$ cat config.mk
export PLATFORM = ihp-sg13g2
export DESIGN_NAME = sata_bist_lfsr_gen_flat
export DESIGN_NICKNAME = d
export VERILOG_FILES = /design/src/rtl/sata_bist_lfsr_gen_if.sv /design/src/rtl/sata_bist_lfsr_gen.sv /design/src/flat_wrapper.sv
export SDC_FILE = /design/constraint.sdc
export NUM_CORES = 1
export LEC_CHECK = 0
export ABC_AREA = 1
export BUFFER_PORTS_ARGS = -buffer_cell sg13g2_buf_2
export CORE_ASPECT_RATIO = 0.8
export CORE_MARGIN = 20
export CORE_UTILIZATION = 45
export DETAILED_ROUTE_END_ITERATION = 8
export PLACE_DENSITY = 0.7
export SYNTH_ARGS = -nofsm -noshare
export SYNTH_HDL_FRONTEND = slang
export SYNTH_SLANG_ARGS = --single-unit
$ cat constraint.sdc
create_clock -name clk -period 3.8 [get_ports clk]
set_input_delay 0 -clock clk [delete_from_list [all_inputs] [get_ports clk]]
set_output_delay 0 -clock clk [all_outputs]
set_load 0.01 [all_outputs]
$ cat src/rtl/sata_bist_lfsr_gen_if.sv
// Control/data bundle for the SATA BIST LFSR pattern generator.
// The master drives the requests and thresholds; the slave (the generator) returns its state.
interface sata_bist_lfsr_gen_if #(
  parameter int WIDTH = 32
);
  logic             start;
  logic             stop;
  logic             mode;
  logic [15:0]      burst_len;
  logic             load;
  logic [WIDTH-1:0] seed;
  logic [WIDTH-1:0] level;
  logic             pulse;
  logic [WIDTH-1:0] lfsr_out;
  logic             busy;
  logic             done;
  logic [15:0]      hit_cnt;

  modport master (
    output start, stop, mode, burst_len, load, seed, level,
    input  pulse, lfsr_out, busy, done, hit_cnt
  );

  modport slave (
    input  start, stop, mode, burst_len, load, seed, level,
    output pulse, lfsr_out, busy, done, hit_cnt
  );
endinterface

$ cat src/rtl/sata_bist_lfsr_gen.sv
// Galois LFSR BIST pattern generator with continuous/burst sequencing and a threshold pulse.
// Latency: all outputs registered, one cycle after the controlling input; no backpressure.
module sata_bist_lfsr_gen #(
  parameter int               WIDTH = 32,
  parameter logic [WIDTH-1:0] POLY  = WIDTH'(32'h000000AF),
  parameter logic [WIDTH-1:0] SEED  = WIDTH'(32'hA54455D5),
  parameter int               STEPS = 1
) (
  input  logic                  clk,
  input  logic                  rst_n,
  sata_bist_lfsr_gen_if.slave   if_bus
);

  typedef enum logic [1:0] {
    S_IDLE  = 2'd0,
    S_RUN   = 2'd1,
    S_BURST = 2'd2,
    S_DONE  = 2'd3
  } state_t;

  state_t           r_state;
  logic [15:0]      r_cnt;
  logic [15:0]      r_blen;
  logic [WIDTH-1:0] r_lfsr;
  logic             r_pulse;
  logic [15:0]      r_hit_cnt;

  logic [WIDTH-1:0] w_next;
  logic             w_active;
  logic             w_ge;
  logic             w_start_ok;

  // STEPS chained Galois shifts, unrolled into one combinational advance.
  function automatic logic [WIDTH-1:0] f_advance(input logic [WIDTH-1:0] cur);
    logic [WIDTH-1:0] v;
    v = cur;
    for (int i = 0; i < STEPS; i++) begin
      v = {v[WIDTH-2:0], 1'b0} ^ (v[WIDTH-1] ? POLY : '0);
    end
    return v;
  endfunction

  assign w_next     = f_advance(r_lfsr);
  assign w_active   = (r_state == S_RUN) || (r_state == S_BURST);
  assign w_ge       = (r_lfsr >= if_bus.level);
  assign w_start_ok = (r_state == S_IDLE) && if_bus.start;

  always_ff @(posedge clk or negedge rst_n) begin
    if (!rst_n) begin
      r_state <= S_IDLE;
      r_cnt   <= 16'd0;
      r_blen  <= 16'd0;
    end else begin
      case (r_state)
        S_IDLE: begin
          // start beats a simultaneous stop here since stop has no effect in IDLE
          if (if_bus.start) begin
            r_cnt  <= 16'd0;
            r_blen <= if_bus.burst_len;
            if (!if_bus.mode)
              r_state <= S_RUN;
            else if (if_bus.burst_len != 16'd0)
              r_state <= S_BURST;
            else
              r_state <= S_DONE;
          end
        end
        S_RUN: begin
          if (if_bus.stop)
            r_state <= S_IDLE;
        end
        S_BURST: begin
          if (if_bus.stop)
            r_state <= S_IDLE;
          else if (r_cnt == r_blen - 16'd1)
            r_state <= S_DONE;
          else
            r_cnt <= r_cnt + 16'd1;
        end
        S_DONE:  r_state <= S_IDLE;
        default: r_state <= S_IDLE;
      endcase
    end
  end

  always_ff @(posedge clk or negedge rst_n) begin
    if (!rst_n) begin
      r_lfsr    <= SEED;
      r_pulse   <= 1'b0;
      r_hit_cnt <= 16'd0;
    end else begin
      // threshold uses the pre-advance / pre-load state
      r_pulse <= w_active && w_ge;

      if (w_start_ok)
        r_hit_cnt <= 16'd0;
      else if (w_active && w_ge && (r_hit_cnt != 16'hFFFF))
        r_hit_cnt <= r_hit_cnt + 16'd1;

      if (if_bus.load)
        r_lfsr <= (if_bus.seed == '0) ? SEED : if_bus.seed;
      else if (w_active)
        r_lfsr <= w_next;
    end
  end

  assign if_bus.pulse    = r_pulse;
  assign if_bus.lfsr_out = r_lfsr;
  assign if_bus.busy     = w_active;
  assign if_bus.done     = (r_state == S_DONE);
  assign if_bus.hit_cnt  = r_hit_cnt;

endmodule

$ cat src/flat_wrapper.sv
// flat-port wrapper written by rule: the top's interface ports become plain ports
module sata_bist_lfsr_gen_flat 
#(
  parameter int               WIDTH = 32,
  parameter logic [WIDTH-1:0] POLY  = WIDTH'(32'h000000AF),
  parameter logic [WIDTH-1:0] SEED  = WIDTH'(32'hA54455D5),
  parameter int               STEPS = 1
)
  (clk, rst_n, if_bus_start, if_bus_stop, if_bus_mode, if_bus_burst_len, if_bus_load, if_bus_seed, if_bus_level, if_bus_pulse, if_bus_lfsr_out, if_bus_busy, if_bus_done, if_bus_hit_cnt);
  sata_bist_lfsr_gen_if #(.WIDTH(WIDTH)) if_bus_i ();
  input  logic clk;
  input  logic rst_n;
  input wire logic [$bits(if_bus_i.start)-1:0] if_bus_start;
  input wire logic [$bits(if_bus_i.stop)-1:0] if_bus_stop;
  input wire logic [$bits(if_bus_i.mode)-1:0] if_bus_mode;
  input wire logic [$bits(if_bus_i.burst_len)-1:0] if_bus_burst_len;
  input wire logic [$bits(if_bus_i.load)-1:0] if_bus_load;
  input wire logic [$bits(if_bus_i.seed)-1:0] if_bus_seed;
  input wire logic [$bits(if_bus_i.level)-1:0] if_bus_level;
  output wire logic [$bits(if_bus_i.pulse)-1:0] if_bus_pulse;
  output wire logic [$bits(if_bus_i.lfsr_out)-1:0] if_bus_lfsr_out;
  output wire logic [$bits(if_bus_i.busy)-1:0] if_bus_busy;
  output wire logic [$bits(if_bus_i.done)-1:0] if_bus_done;
  output wire logic [$bits(if_bus_i.hit_cnt)-1:0] if_bus_hit_cnt;
  assign if_bus_i.start = if_bus_start;
  assign if_bus_i.stop = if_bus_stop;
  assign if_bus_i.mode = if_bus_mode;
  assign if_bus_i.burst_len = if_bus_burst_len;
  assign if_bus_i.load = if_bus_load;
  assign if_bus_i.seed = if_bus_seed;
  assign if_bus_i.level = if_bus_level;
  assign if_bus_pulse = if_bus_i.pulse;
  assign if_bus_lfsr_out = if_bus_i.lfsr_out;
  assign if_bus_busy = if_bus_i.busy;
  assign if_bus_done = if_bus_i.done;
  assign if_bus_hit_cnt = if_bus_i.hit_cnt;
  sata_bist_lfsr_gen #(.WIDTH(WIDTH), .POLY(POLY), .SEED(SEED), .STEPS(STEPS)) u_core (.clk(clk), .rst_n(rst_n), .if_bus(if_bus_i));
endmodule
==> impl_metrics.csv, run 1 <==
group,metric,value,unit
run_status,status,"finished with violations",
run_status,failed_checks,"fanout limit",
floorplan,num_tap_cells,0,
synth,postSynthCellCount,717,
cts,cts.sinks,83,
cts,cts_tree,"done",
placement,dpl-instance-area,10800,um^2
worst_setup_path,slowest_delay,0.34,ns
routing,drt-metal2-wl,12200,um
cells_and_area,fin_util,61.6,%
cells_and_area,fin_nets,1028,
worst_setup_path,path_class,"reg2reg",
timing,fmax,387,MHz
placement,place.gp.congestion,0.543,
synth,synth_ff_type,"dfrbpq_1",
cts,clk_path_buf_depth,2,
worst_setup_path,cp-end-kind,"register",
cts,htreeDepth,4,
pwr,p_leak,0.563,uW
routing,route.detailed.drc,0,
routing,wire_per_inst,25.0,um
global_route,grt_util_all_layers,9.50,%
cts,postCtsSetupBuffers,0,
cts,cts.reportedPaths.clkPinSlew,0.03,ns
timing,slew_viol_final,0,
timing,rsz0062_at_grt,"no",
routing,post_drt_via_cell_ratio,5.95,
routing,antenna_left,0,
timing,min_period,2.59,ns
cells_and_area,layout-drive-gt1-share,19.1,%
synth,synth_comb_area_leader,"simple AND/OR/NAND/NOR gates",
synth,synth_nets,803,
floorplan,die_y,170,um
pwr,switchingPower,1200,uW
synth,synth-seq-cells,83,
timing,fin_ws,1.21,ns
synth,synth_cell_types,27,
cells_and_area,nFillCells,1077,
placement,portBuffers,136,
pwr,vdd_ir_drop_max,4.59,mV
cells_and_area,final_area,12400,um^2
synth,yosys.area_share.xor_xnor,3.07,%
cells_and_area,antenna_cells,0,
worst_setup_path,critPathBufInv,1,
routing,wl_metal3,10100,um
synth,synth_simple_gate_area_share,33.8,%
pwr,intPower,2750,uW
global_route,grt_pass1_wl,38100,um
worst_setup_path,path_delay_family,"simple AND/OR/NAND/NOR gates",
timing,tns,0,ns
global_route,grt_start_max_net_pins,17,
timing,relSlewSlack,86.0,%
worst_setup_path,cpMostUsedCell,"nand2_1",
global_route,antenna_found_initial,0,
worst_setup_path,worstSetupStartpointType,"register",
global_route,grt_overflow_total,0,
min_path,hp-class,"in2reg",
cts,clock-root-buffer,"buf_8",
synth,muxShareOfSynthArea,0.384,%
synth,yosysSeqAreaShare,43.1,%
timing,setup_violations,0,
floorplan,die-area,34200,um^2
synth,syn-cell-area,9440,um^2
timing,period_share,68.1,%
pwr,p_seq_share,45.2,%
job,drv_cap,0,
floorplan,core-area,20200,um^2
pwr,p_clk_share,23.7,%
routing,metal4WireLength,1430,um
routing,first_pass_iters,5,
worst_setup_path,arrival,2.77,ns
timing,hold_ws,0.0372,ns
worst_setup_path,r2r_cells,16,
timing,final_hold_viol_count,0,
worst_setup_path,cp.required,3.98,ns
cts,hold_buffers,52,
floorplan,die_x,202,um
cts,post_cts_resized,0,
synth,synth-compound-area-share,11.6,%
floorplan,io_pins,137,
worst_setup_path,worstSetupPathDepth,16,
synth,syn_avg_cell_area,13.2,um^2
global_route,grt_pass1_vias,5787,
synth,ys_warn_count,1,
worst_setup_path,worst-path-max-fanout,8,
floorplan,initial_utilization,46.8,%
timing,worstMarginPinSlew,0.351,ns
placement,pre_cts_slack,1.31,ns
routing,drt_iter0_markers,362,
cells_and_area,syn_to_final_growth,31.7,%
worst_setup_path,cp_slowest_cell,"nand4_1",
pwr,p_comb_share,31.1,%
cts,clk_latency,0.30,ns
worst_setup_path,crit_chain,"nor2_2 -> nand4_1 -> nor3_2 -> nand4_1 -> nor3_2 -> nand3_1 -> nor2_1 -> nand2_1 -> nand2_1 -> nand2_2 -> nor2b_2 -> nand3_1 -> nand2_2 -> buf_1 -> nand2_1 -> nand2_1",
routing,routed_wl,23800,um
floorplan,rows,33,
min_path,hold-path-cell-count,3,
placement,dp_hpwl,18700,um
cts,cts_buffers,17,
timing,fin_skew,0.00785,ns
timing,drv_fanout,1,
pwr,switching_share,30.3,%
pwr,p_per_area,318,nW/um^2
routing,vias,5675,
-- per-layer routing --
metal	up-vias	global-route usage, %	part of all wire (%)
Metal5	-	0	0.038
Metal1	2895	-	-
Metal2	2581	23.9	51
Metal3	196	14.5	43
Metal4	3	0.894	6.0
-- flip-flops by register name (all words and copies together) (netlist names) --
register,flops
u_core.if_bus.hit_cnt,16
u_core.r_cnt,16
u_core.if_bus.pulse,1
u_core.r_blen,16
u_core.r_state,2
u_core.if_bus.lfsr_out,32
-- per-stage QoR --
step           power, uW  cells
2_1_floorplan       2510    717
3_3_place_gp        2920    871
3_5_place_dp        2980    871
4_1_cts             3960    953
5_1_grt             4170    953
6_report            3950    953
-- worst min-delay path, cell delays in order --
cell and delay (ns):
buf_2 0.07, nor2_1 0.10, a221oi_1 0.10
-- cell usage after synthesis (5+ instances only) --
library cell	instances	area, um^2
nor2_1	72	523
nand2_1	147	1070
a21oi_1	19	172
nor4_1	14	152
nand3_1	48	435
nand2b_1	13	118
o21ai_1	45	408
nor3_1	35	318
nor2b_1	10	90.7
inv_1	100	544
xnor2_1	15	218
dfrbpq_1	83	4070
xor2_1	5	72.6
nand2_2	17	185
a221oi_1	16	232
nor2b_2	6	76.2
nand4_1	10	109
buf_1	17	123
a22oi_1	26	282
-- power groups by stage --
stage	combinational [uW]	sequential, uW	clock, uW
6_report	1230	1790	935
3_3_place_gp	1140	1780	0
3_5_place_dp	1180	1790	0
2_1_floorplan	743	1770	0
4_1_cts	1230	1790	947
5_1_grt	1370	1820	984
-- layout by cell type, fill, tap and decap left out --
cell type,count
nand2b_1,13
nor3_2,2
a22oi_1,26
dlygate4sd3_1,52
nand2_1,147
xnor2_1,15
xor2_1,5
mux2_1,2
nand2_2,17
o21ai_1,45
nand4_1,10
a21oi_1,19
dfrbpq_1,83
nor2b_2,6
nand3_1,48
nor2b_1,10
buf_8,1
nor4_1,14
and2_1,2
buf_1,42
nand3b_1,2
nor3_1,35
nor2_1,72
inv_1,113
buf_2,136
a221oi_1,16
nor2_2,4
buf_16,16
-- kinds of logic after synthesis --
group	count (synthesis)
compound gates	106
xor+xnor	20
buf+inv	124
flops	83
mux	2
simple gates	382
-- cell type report --
class,instances,area (um^2),share of cell area [%]
sequential,83,4070,32.7
clock inverter,13,70.8,0.569
clock buffer,17,749,6.03
multi-input combinational,510,4620,37.1
timing repair buffer,230,2390,19.2
inverter,100,544,4.38
-- worst paths after layout --
path	start	to	slack (ns)
hold reg to reg	u_core.r_cnt[10]$_DFFE_PN0P_	u_core.r_cnt[10]$_DFFE_PN0P_	0.31
setup / recovery	u_core.r_blen[1]$_DFFE_PN0P_	u_core.r_cnt[1]$_DFFE_PN0P_	1.21
setup reg to reg	u_core.r_blen[1]$_DFFE_PN0P_	u_core.r_cnt[1]$_DFFE_PN0P_	1.21
hold / removal	if_bus_load	u_core.if_bus.lfsr_out[13]$_DFFE_PN0P_	0.04
min in group asynchronous	rst_n	u_core.if_bus.hit_cnt[10]$_DFFE_PN0P_	0.26
max in group asynchronous	rst_n	u_core.r_blen[2]$_DFFE_PN0P_	2.46
(Power assumes the default switching activity.)
==> run 2, diff against run 1 <==
Settings changed: ABC_AREA 1 to 0.
Clock period 3.8 ns to 2.5 ns, I/O delays scaled along.
==> run 2 against run 1 <==
The flow still finishes with violations (fanout limit). Maximum frequency up 19%. Die area up 3.1%. Worst setup slack worse by 0.89 ns. Count of clock-buffer cells in the layout unchanged. Critical path depth down 5. Via count down 0.74%. Sequential share of layout area down 0.71 points. Area after synthesis up 4.0%. First-iteration DRC count unchanged. Combinational power down 18%. Critical path type unchanged. Critical endpoint is now u_core.if_bus.hit_cnt[11]$_DFFE_PN0P_. Largest power group unchanged. Highest routed layer unchanged.
==> impl_metrics.csv, run 2 <==
group,metric,value,unit
cts,postCtsSetupBuffers,0,
routing,vias,5633,
synth,synth_top_area_share,41.4,%
timing,fmax,460,MHz
synth,synth_ff_type,"dfrbpq_1",
min_path,worstHoldEndpoint,"u_core.if_bus.lfsr_out[3]$_DFFE_PN0P_",
synth,ys_warn_count,1,
global_route,grt_start_max_net_pins,17,
synth,synth-seq-cells,83,
synth,yosysTopAreaCell,"dfrbpq_1",
cells_and_area,syn_to_final_growth,29.4,%
synth,yosysMostFrequentCell,"dfrbpq_1",
run_status,status,"finished with violations",
placement,place.gp.congestion,0.582,
routing,route.detailed.drc,0,
cells_and_area,final_common_cell,"buf_2",
worst_setup_path,crit_start,"u_core.if_bus.lfsr_out[11]$_DFFE_PN0P_",
cts,cts.sinks,83,
worst_setup_path,worst-path-max-fanout,8,
synth,ys_top_cells_by_area,"dfrbpq_1 (41%), o21ai_1 (6.5%), mux2_1 (6.1%)",
cts,cts_tree,"done",
floorplan,io_pins,137,
floorplan,die-area,35300,um^2
timing,tns,0,ns
floorplan,num_tap_cells,0,
routing,routed_wl,25000,um
synth,syn_avg_cell_area,14.9,um^2
synth,yosys-top-cells-count,"dfrbpq_1 (83), o21ai_1 (70), nor2_1 (52)",
cells_and_area,final_cell_mix,"buf_2 (136), dfrbpq_1 (83), o21ai_1 (70), dlygate4sd3_1 (55), nor2_1 (52)",
floorplan,die_x,205,um
cells_and_area,largest_reg_flops,32,
worst_setup_path,crit-reg2reg-launch,"u_core.if_bus.lfsr_out[11]$_DFFE_PN0P_",
timing,slew_viol_final,0,
min_path,worst_hold_startpoint,"if_bus_load",
cts,cts.reportedPaths.clkPinSlew,0.03,ns
timing,fin_skew,0.00648,ns
routing,antenna_left,0,
timing,final_hold_viol_count,0,
cts,clk_path_buf_depth,2,
cts,htreeDepth,4,
routing,drt_iter0_markers,362,
synth,synth_nets,747,
synth,postSynthCellCount,661,
placement,portBuffers,136,
synth,syn-cell-area,9820,um^2
cts,clock-root-buffer,"buf_8",
worst_setup_path,r2r-end,"u_core.if_bus.hit_cnt[11]$_DFFE_PN0P_",
global_route,grt_pass1_wl,38500,um
cells_and_area,fin_nets,957,
worst_setup_path,cp-end-kind,"register",
global_route,grt_busiest_layer,"Metal2",
run_status,failed_checks,"fanout limit",
worst_setup_path,worstSetupStartpointType,"register",
global_route,grt_pass1_vias,5629,
min_path,hold-path-cell-count,4,
synth,yosysSeqAreaShare,41.4,%
pwr,p_leak,0.624,uW
cells_and_area,instances_no_fill,882,
synth,synth_cell_types,34,
pwr,p_per_area,366,nW/um^2
global_route,grt_overflow_total,0,
worst_setup_path,r2r_cells,11,
job,drv_cap,0,
cts,cts_buffers,17,
floorplan,die_y,172,um
global_route,grtUsagemetal2,24.7,%
cts,clk_latency,0.29,ns
floorplan,initial_utilization,46.4,%
routing,first_pass_iters,5,
floorplan,core-area,21200,um^2
timing,relSlewSlack,80.1,%
global_route,metal3_usage,14.3,%
placement,dp_hpwl,18800,um
pwr,vdd_ir_drop_max,4.56,mV
cells_and_area,antenna_cells,0,
routing,wire_per_inst,28.3,um
worst_setup_path,path_class,"reg2reg",
timing,setup_violations,0,
min_path,hp-class,"in2reg",
timing,min_period,2.17,ns
timing,worstMarginPinSlew,0.499,ns
worst_setup_path,cp.required,2.68,ns
worst_setup_path,arrival,2.35,ns
placement,dp.cells,797,
global_route,grt_util_all_layers,9.50,%
timing,period_share,86.9,%
timing,drv_fanout,1,
routing,post_drt_via_cell_ratio,6.39,
worst_setup_path,r2r_slack,0.33,ns
floorplan,rows,34,
timing,rsz0062_at_grt,"no",
global_route,grt_use_metal4,0.335,%
cells_and_area,layout-drive-gt1-share,17.9,%
global_route,antenna_found_initial,0,
## run 2: changes by cell type after synthesis, moves of 12 or more
| cell | delta |
|---|---|
| nand2_1 | -97 |
| inv_1 | -64 |
| mux2_1 | +31 |
| a21oi_1 | +26 |
| o21ai_1 | +25 |
| nand3_1 | -20 |
| nor2_1 | -20 |
| and2_1 | +17 |
| nand2_2 | -17 |
| nor3_1 | -17 |
| a22oi_1 | -15 |
| buf_1 | +15 |
| a221oi_1 | -13 |
| a21o_1 | +12 |
## run 2: kinds of logic after synthesis
group / after synthesis / synth area share [%]
flip-flops: 83 / 41.4
AND/OR/NAND/NOR: 289 / 27.3
multiplexers: 34 / 6.48
AO/OA/AOI/OAI: 141 / 13.8
buffers and inverters: 79 / 5.80
XOR/XNOR: 35 / 5.17
## run 2: timing repair
action	CTS	global route
hold endpoints to repair	54	0
endpoints found under the setup margin	0	0
gates resized for setup	0	0
hold buffers	55	0
## run 2: how the worst max path moves through the flow
| stage | to | slack (ns) | cells past startpoint |
|---|---|---|---|
| after floorplan | u_core.r_cnt[3]$_DFFE_PN0P_ | 0.73 | 13 |
| after global placement | u_core.if_bus.hit_cnt[11]$_DFFE_PN0P_ | 0.45 | 11 |
| after detailed placement | u_core.if_bus.hit_cnt[11]$_DFFE_PN0P_ | 0.38 | 11 |
| after CTS | u_core.if_bus.hit_cnt[11]$_DFFE_PN0P_ | 0.35 | 11 |
| after global routing | u_core.if_bus.hit_cnt[11]$_DFFE_PN0P_ | 0.18 | 10 |
| final | u_core.if_bus.hit_cnt[11]$_DFFE_PN0P_ | 0.33 | 11 |
## run 2: per-layer routing
metal	vias up	routed length (um)
Metal5	-	2
Metal1	2795	-
Metal4	2	1540
Metal3	235	10600
Metal2	2601	12800
## run 2: worst max-delay path, stage by stage, from the launching register on
cell      delay (ns)
dfrbpq_1        0.23
xor2_1          0.13
nor4_1          0.17
o21ai_1         0.07
nor3_1          0.11
a221oi_1        0.15
or4_1           0.26
a22oi_1         0.32
buf_1           0.23
buf_1           0.14
nand3_1         0.10
mux2_1          0.14
## run 2: final cells by class
class                           count  area, um^2
Timing Repair Buffer              234        2440
Sequential cell                    83        4070
Clock buffer                       17         749
Fill cell                        1094        8450
Multi-Input combinational cell    499        5190
Clock inverter                     13        70.8
Inverter                           36         196
## run 2: where the power goes
part	internal, uW	switching [uW]	total (uW)
clock network	972	447	1420
registers	2060	170	2230
logic	487	522	1010
## run 2: through the flow
stage	utilization [%]	power (uW)	hold WS, ns	setup slack [ns]	instance area (um^2)
5_1_grt	60.1	4850	0.0745	0.182	12700
6_report	60.1	4660	0.0808	0.326	12700
3_3_place_gp	52.0	3140	0.152	0.445	11000
2_1_floorplan	-	2830	0.0818	0.729	9820
3_5_place_dp	52.0	3170	0.159	0.376	11000
4_1_cts	60.1	4670	0.0480	0.353	12700
